==> src/rtl/pc_ctrl_pkg.sv <==
// Shared types and constants for the program-counter controller.
//   state_t          : controller FSM states
//   F3_*             : funct3 encodings of the conditional branches
//   RESET_PC_DEFAULT : default PC loaded on reset
package pc_ctrl_pkg;

  typedef enum logic [1:0] {
    S_RESET = 2'd0,
    S_FETCH = 2'd1,
    S_EXEC  = 2'd2,
    S_TRAP  = 2'd3
  } state_t;

  localparam logic [2:0] F3_BEQ  = 3'b000;
  localparam logic [2:0] F3_BNE  = 3'b001;
  localparam logic [2:0] F3_BLT  = 3'b100;
  localparam logic [2:0] F3_BGE  = 3'b101;
  localparam logic [2:0] F3_BLTU = 3'b110;
  localparam logic [2:0] F3_BGEU = 3'b111;

  localparam logic [31:0] RESET_PC_DEFAULT = 32'h0000_0000;

endpackage

==> src/rtl/pc_ctrl_branch_decide.sv <==
// Branch condition evaluation (purely combinational).
//   funct3     : branch condition field
//   is_branch  : instruction is a conditional branch
//   br_less    : comparator less-than result
//   br_equal   : comparator equality result
//   cond_taken : branch condition holds (0 when not a branch or for 010/011)
module branch_decide
  import pc_ctrl_pkg::*;
(
  input  logic [2:0] funct3,
  input  logic       is_branch,
  input  logic       br_less,
  input  logic       br_equal,
  output logic       cond_taken
);

  logic cond;

  always_comb begin
    cond = 1'b0;
    case (funct3)
      F3_BEQ:  cond = br_equal;
      F3_BNE:  cond = ~br_equal;
      F3_BLT:  cond = br_less;
      F3_BGE:  cond = ~br_less;
      F3_BLTU: cond = br_less;
      F3_BGEU: cond = ~br_less;
      default: cond = 1'b0;
    endcase
  end

  assign cond_taken = is_branch & cond;

endmodule

==> src/rtl/pc_ctrl.sv <==
// Program-counter controller: fetch/execute sequencing, branch/jump
// resolution, misaligned-target trap and retired-instruction counting.
//   clk, rst            : clock, synchronous active-high reset
//   br_less, br_equal   : branch comparator results
//   is_branch/jal/jalr  : instruction class of the instruction in execute
//   funct3              : branch condition field
//   target              : ALU-computed jump/branch target
//   stall               : hold instruction in execute
//   imem_ready          : instruction memory accepts the fetch
//   imem_req            : fetch request for address pc
//   pc, pc_four         : current PC and PC + 4
//   br_unsigned         : comparator unsigned mode (funct3[1])
//   taken               : control transfer taken this cycle
//   misaligned          : sticky misaligned-target trap flag
//   instret             : retired-instruction counter
module pc_ctrl
  import pc_ctrl_pkg::*;
#(
  parameter logic [31:0] RESET_PC = RESET_PC_DEFAULT
) (
  input  logic        clk,
  input  logic        rst,
  input  logic        br_less,
  input  logic        br_equal,
  input  logic        is_branch,
  input  logic        is_jal,
  input  logic        is_jalr,
  input  logic [2:0]  funct3,
  input  logic [31:0] target,
  input  logic        stall,
  input  logic        imem_ready,
  output logic        imem_req,
  output logic [31:0] pc,
  output logic [31:0] pc_four,
  output logic        br_unsigned,
  output logic        taken,
  output logic        misaligned,
  output logic [31:0] instret
);

  state_t      state, state_n;
  logic [31:0] pc_n, instret_n;
  logic        misaligned_n;
  logic        cond_taken;
  logic        xfer;
  logic [31:0] eff_target;

  branch_decide u_branch_decide (
    .funct3     (funct3),
    .is_branch  (is_branch),
    .br_less    (br_less),
    .br_equal   (br_equal),
    .cond_taken (cond_taken)
  );

  assign pc_four     = pc + 32'd4;
  assign br_unsigned = funct3[1];
  assign xfer        = is_jal | is_jalr | cond_taken;
  assign eff_target  = is_jalr ? {target[31:1], 1'b0} : target;

  always_comb begin
    state_n      = state;
    pc_n         = pc;
    instret_n    = instret;
    misaligned_n = misaligned;
    imem_req     = 1'b0;
    taken        = 1'b0;
    case (state)
      S_RESET: state_n = S_FETCH;
      S_FETCH: begin
        imem_req = 1'b1;
        if (imem_ready) state_n = S_EXEC;
      end
      S_EXEC: begin
        taken = xfer;
        if (!stall) begin
          // Only a taken transfer can trap; a not-taken branch with a
          // misaligned target simply falls through to pc + 4.
          if (xfer && (eff_target[1:0] != 2'b00)) begin
            state_n      = S_TRAP;
            misaligned_n = 1'b1;
          end else begin
            pc_n      = xfer ? eff_target : pc_four;
            instret_n = instret + 32'd1;
            state_n   = S_FETCH;
          end
        end
      end
      S_TRAP: misaligned_n = 1'b1;
      default: state_n = S_RESET;
    endcase
  end

  always_ff @(posedge clk) begin
    if (rst) begin
      state      <= S_RESET;
      pc         <= RESET_PC;
      instret    <= '0;
      misaligned <= 1'b0;
    end else begin
      state      <= state_n;
      pc         <= pc_n;
      instret    <= instret_n;
      misaligned <= misaligned_n;
    end
  end

endmodule

==> config.mk <==
export PLATFORM = asap7
export DESIGN_NAME = pc_ctrl
export DESIGN_NICKNAME = d
export VERILOG_FILES = /design/src/rtl/pc_ctrl_pkg.sv /design/src/rtl/pc_ctrl_branch_decide.sv /design/src/rtl/pc_ctrl.sv
export SDC_FILE = /design/constraint.sdc
export NUM_CORES = 1
export LEC_CHECK = 0
export BUFFER_PORTS_ARGS = -buffer_cell BUFx2_ASAP7_75t_R
export CAP_MARGIN = 20
export CORE_ASPECT_RATIO = 1.1
export CORE_MARGIN = 1
export CORE_UTILIZATION = 50
export CORNER = WC
export DETAILED_ROUTE_END_ITERATION = 8
export GPL_TIMING_DRIVEN = 0
export PLACE_DENSITY = 0.84
export SYNTH_ARGS = -nofsm -noshare
export SYNTH_HDL_FRONTEND = slang
export SYNTH_HIERARCHICAL = 1
export SYNTH_MINIMUM_KEEP_SIZE = 0
export SYNTH_SLANG_ARGS = --single-unit
==> constraint.sdc <==
# times in ps, capacitances in fF
create_clock -name clk -period 1560 [get_ports clk]
set_clock_uncertainty 10 [all_clocks]
set_input_delay 234 -clock clk [delete_from_list [all_inputs] [get_ports clk]]
set_output_delay 234 -clock clk [all_outputs]
set_load 1 [all_outputs]
==> metrics.md <==
| Metric | Value |
|---|---|
| Result of the run | `completed` |
| Number of buffers created by CTS | `9` |
| Peak VDD IR | `between 0.0006 and 0.0007 V` |
| Core region area | `124 µm²` |
| Standard-cell rows | `between 40 and 50` |
| Max Transition Viols Final | `0` |
| Crit path cell chain | `BUFx2 -> NOR2x1 -> AO221x1 -> OA211x2 -> BUFx6f -> OR3x1 -> BUFx2 -> AND3x1 -> BUFx2` |
| Number of global-route vias before repair | `5415` |
| Mean instance size in the synthesized netlist | `roughly 0.12 µm²` |
| Leading cell types in the layout, fill and taps excluded | `BUFx2 (180), INVx1 (80), DFFHQNx1 (67)` |
| Via density | `approximately 7.3` |
| Global-route usage over all layers | `approximately 11%` |
| Clock tree from TritonCTS | `done` |
| Worst path most repeated cell | `BUFx2` |
| Share of synthesized flip-flops with an asynchronous set or reset | `0%` |
| Later-pin clock latency in the skew report | `92 ps` |
| Post-Synthesis Cell Area | `63.1 µm²` |
| Register-to-Register Setup Slack | `between 1000 and 1500 ps` |
| Sort of element at the end of the critical path | `output pin` |
| Power density over the cells | `around 1100 nW/µm²` |
| Number of H-tree levels | `3` |
| Maximum frequency from static timing analysis | `1200 MHz` |
| Die area | `approximately 180 µm²` |
| Clock period minus worst slack | `835 ps` |
| Floorplan die height | `~14 µm` |
| Final hold viol count | `0` |
| Clock Root Buffer | `BUFx4` |
| Final weighted congestion of routability-driven global placement | `about 0.57` |
| Max-Slew Margin vs Limit | `66.1%` |
| Startpoint of the worst-slack reg-to-reg timing path | `instret[5]$_SDFFE_PP0P_` |
| 1st-pass router iterations | `4` |
| Count of warnings emitted by yosys | `33` |
| Worst Reg2Reg Path Length in Cells | `7` |
| Total global routing overflow | `0` |
| Antenna violation net count after detailed routing | `0` |
| Number of placed I/O pins | `between 100 and 150` |
| Critical path data arrival time | `591 ps` |
| Antenna Diode Count | `0` |
| Fraction of the yosys area taken by sequential cells | `30.9%` |
| # clock sinks | `67` |
| Final Setup Violations | `0` |
| Flip-flop and latch count after synthesis | `67` |
| Wire length of the first global-routing pass | `2520 µm` |
| Endpoint of the worst register-to-register path | `instret[25]$_SDFFE_PP0P_` |
| Post-cts sizing count | `0` |
| Share of layout cells above drive strength 1 | `a little over two fifths` |
| Residual DRC | `0` |
| Largest net degree at the start of global routing | `12` |
| Total Wirelength | `between 1500 and 2000 µm` |
| Post-CTS Setup Bufs | `0` |
| Nets@finish | `roughly 730` |
| Sum of negative setup slack | `0 ps` |
| Kind of launch point of the worst setup path | `input pin` |
| Largest buffer count on any clock path | `2` |
| Biggest fanout along the worst timing path | `10` |
| Cell variety after synth | `36` |
| Primary FF master, synth | `DFFHQNx1` |
| Number of max-capacitance violations reported | `0` |
| Routed wire per std cell | `approximately 2.0 µm` |
| Synthesized netlist net count | `about 570` |
| Vias after detailed routing | `between 5000 and 6000` |
| Setup Crit Path Kind | `input pin to output pin` |
| Actual transition at the worst max-transition pin | `approximately 110 ps` |
| Startpoint of the tightest hold check path | `misaligned$_SDFFE_PP0P_` |
| DIE WIDTH | `about 13 µm` |
| IO Port Bufs | `~140` |
| Data required, critical path | `about 1300 ps` |
| Clock transition at path regs | `approximately 34 ps` |
| Area growth syn-to-layout | `23.7%` |
| Number of cells traversed by the worst hold path | `1` |
| Share of the clock period used by the worst path | `53.5%` |
| Initial core utilization | `51.1%` |
| Hold Path End | `misaligned$_SDFFE_PP0P_` |
| Fill cells | `between 600 and 700` |
| Detailed placement HPWL | `1230 µm` |
| Hold-fix buffers, CTS | `0` |
| Post-Synthesis Cells | `between 500 and 600` |
| Leading cell type in the layout, fill and taps excluded | `BUFx2` |
| Final cell area excluding filler cells | `78.1 µm²` |
| Highest-delay cell along the critical path | `OR3x1` |
| Slowest cell delay on critical path | `about 60 ps` |
| Number of design-rule violations left by the first detailed-router iteration | `~130` |
| RSZ-0062 raised after global routing | `no` |
| Standby leakage power | `~1.1 µW` |
| Post-place instance area | `approximately 76 µm²` |
| Path type of the worst min-delay path | `register to register` |
-- worst max-delay path by stage --
| stage | to | slack (ps) | cells after the start | startpoint |
|---|---|---|---|---|
| floorplan | taken | 802 | 7 | funct3[1] |
| global placement | taken | 730 | 9 | funct3[1] |
| detailed placement | taken | 727 | 9 | funct3[2] |
| CTS | taken | 726 | 9 | funct3[2] |
| global route | taken | 717 | 9 | funct3[1] |
| finish | taken | 725 | 9 | funct3[2] |
-- metrics by stage --
step | std cells | hold slack [ps] | util (%) | setup slack, ps | total power (µW)
5_1_grt | 775 | 73.5 | 63.2 | 717 | 84.0
6_report | 775 | 71.6 | 63.2 | 725 | 82.4
3_3_place_gp | 759 | 69.9 | 61.6 | 730 | 50.9
2_1_floorplan | 530 | 66.3 | - | 802 | 47.7
4_1_cts | 775 | 71.5 | 63.2 | 726 | 82.3
3_5_place_dp | 759 | 69.8 | 61.6 | 727 | 51.0
-- area by class of cell --
class | count | area, µm² | area share, %
Multi-Input combinational cell | 342 | 36.9 | 47.2
Buffer | 41 | 3.24 | 4.15
Sequential cell | 67 | 19.5 | 25.0
Clock buffer | 14 | 1.87 | 2.39
Inverter | 80 | 3.50 | 4.48
Timing Repair Buffer | 143 | 10.4 | 13.4
Clock inverter | 2 | 0.146 | 0.187
Tap cell | 86 | 2.51 | 3.21
-- logic make-up after synthesis --
kind of cell              synth area share, %
AOI/OAI and AO/OA                        23.0
xor gates and xnor gates                 5.66
buffers and inverters                    10.7
DFF                                      30.9
and+or+nand+nor                          29.8
-- per-layer routing --
metal | GRT usage [%] | up-vias | wire length (µm) | share of wire (%)
M1 | - | 2169 | - | -
M2 | 23.2 | 2917 | 536 | 34
M3 | 21.8 | 478 | 772 | 49
M4 | 4.36 | 88 | 202 | 13
M5 | 4.05 | 0 | 71 | 4.5
M6 | 0 | 0 | 0 | 0
M7 | 0 | - | 0 | 0
-- Yosys cell counts, types with 2 or more instances --
cell type | count | area share, %
AO31x2 | 2 | 0.74
AND4x1 | 3 | 0.48
XNOR2x2 | 18 | 4.6
AOI211x1 | 6 | 1.7
AO21x1 | 32 | 4.4
AO22x2 | 2 | 0.46
NAND2x1 | 4 | 0.55
OA211x2 | 7 | 1.3
AND5x1 | 13 | 2.4
AO222x2 | 3 | 0.83
BUFx6f | 3 | 0.69
OAI21x1 | 8 | 1.5
AO32x1 | 9 | 1.7
DFFHQNx1 | 67 | 31
AOI21x1 | 8 | 1.5
NOR2x1 | 36 | 5.0
INVx1 | 80 | 5.5
OR3x1 | 47 | 6.5
BUFx2 | 36 | 4.2
AO22x1 | 19 | 3.9
XNOR2x1 | 3 | 0.83
BUFx3 | 2 | 0.28
AOI22x1 | 3 | 0.69
OR5x1 | 10 | 1.8
NOR3x1 | 6 | 1.5
OR4x1 | 28 | 4.5
OR2x2 | 16 | 2.2
AND3x1 | 14 | 1.9
AND2x2 | 20 | 2.8
OA21x2 | 19 | 3.1
-- power by group --
group | internal [µW] | switching (µW) | leakage, µW
clock | 17.9 | 15.0 | 0.0358
combinational | 3.75 | 3.66 | 0.919
sequential | 40.4 | 0.512 | 0.169
total | 62.1 | 19.2 | 1.12
-- worst max-delay path, delay by kind of cell --
kind	cells	cell delay, ps
buffers and inverters	4	143
AND/OR/NAND/NOR	3	113
AO/OA/AOI/OAI	2	99
-- state kept, by name (all words and copies together), names as in the netlist --
name,count
pc,32
instret,32
misaligned,1
state,2
Power figures use the tool's default switching activity.
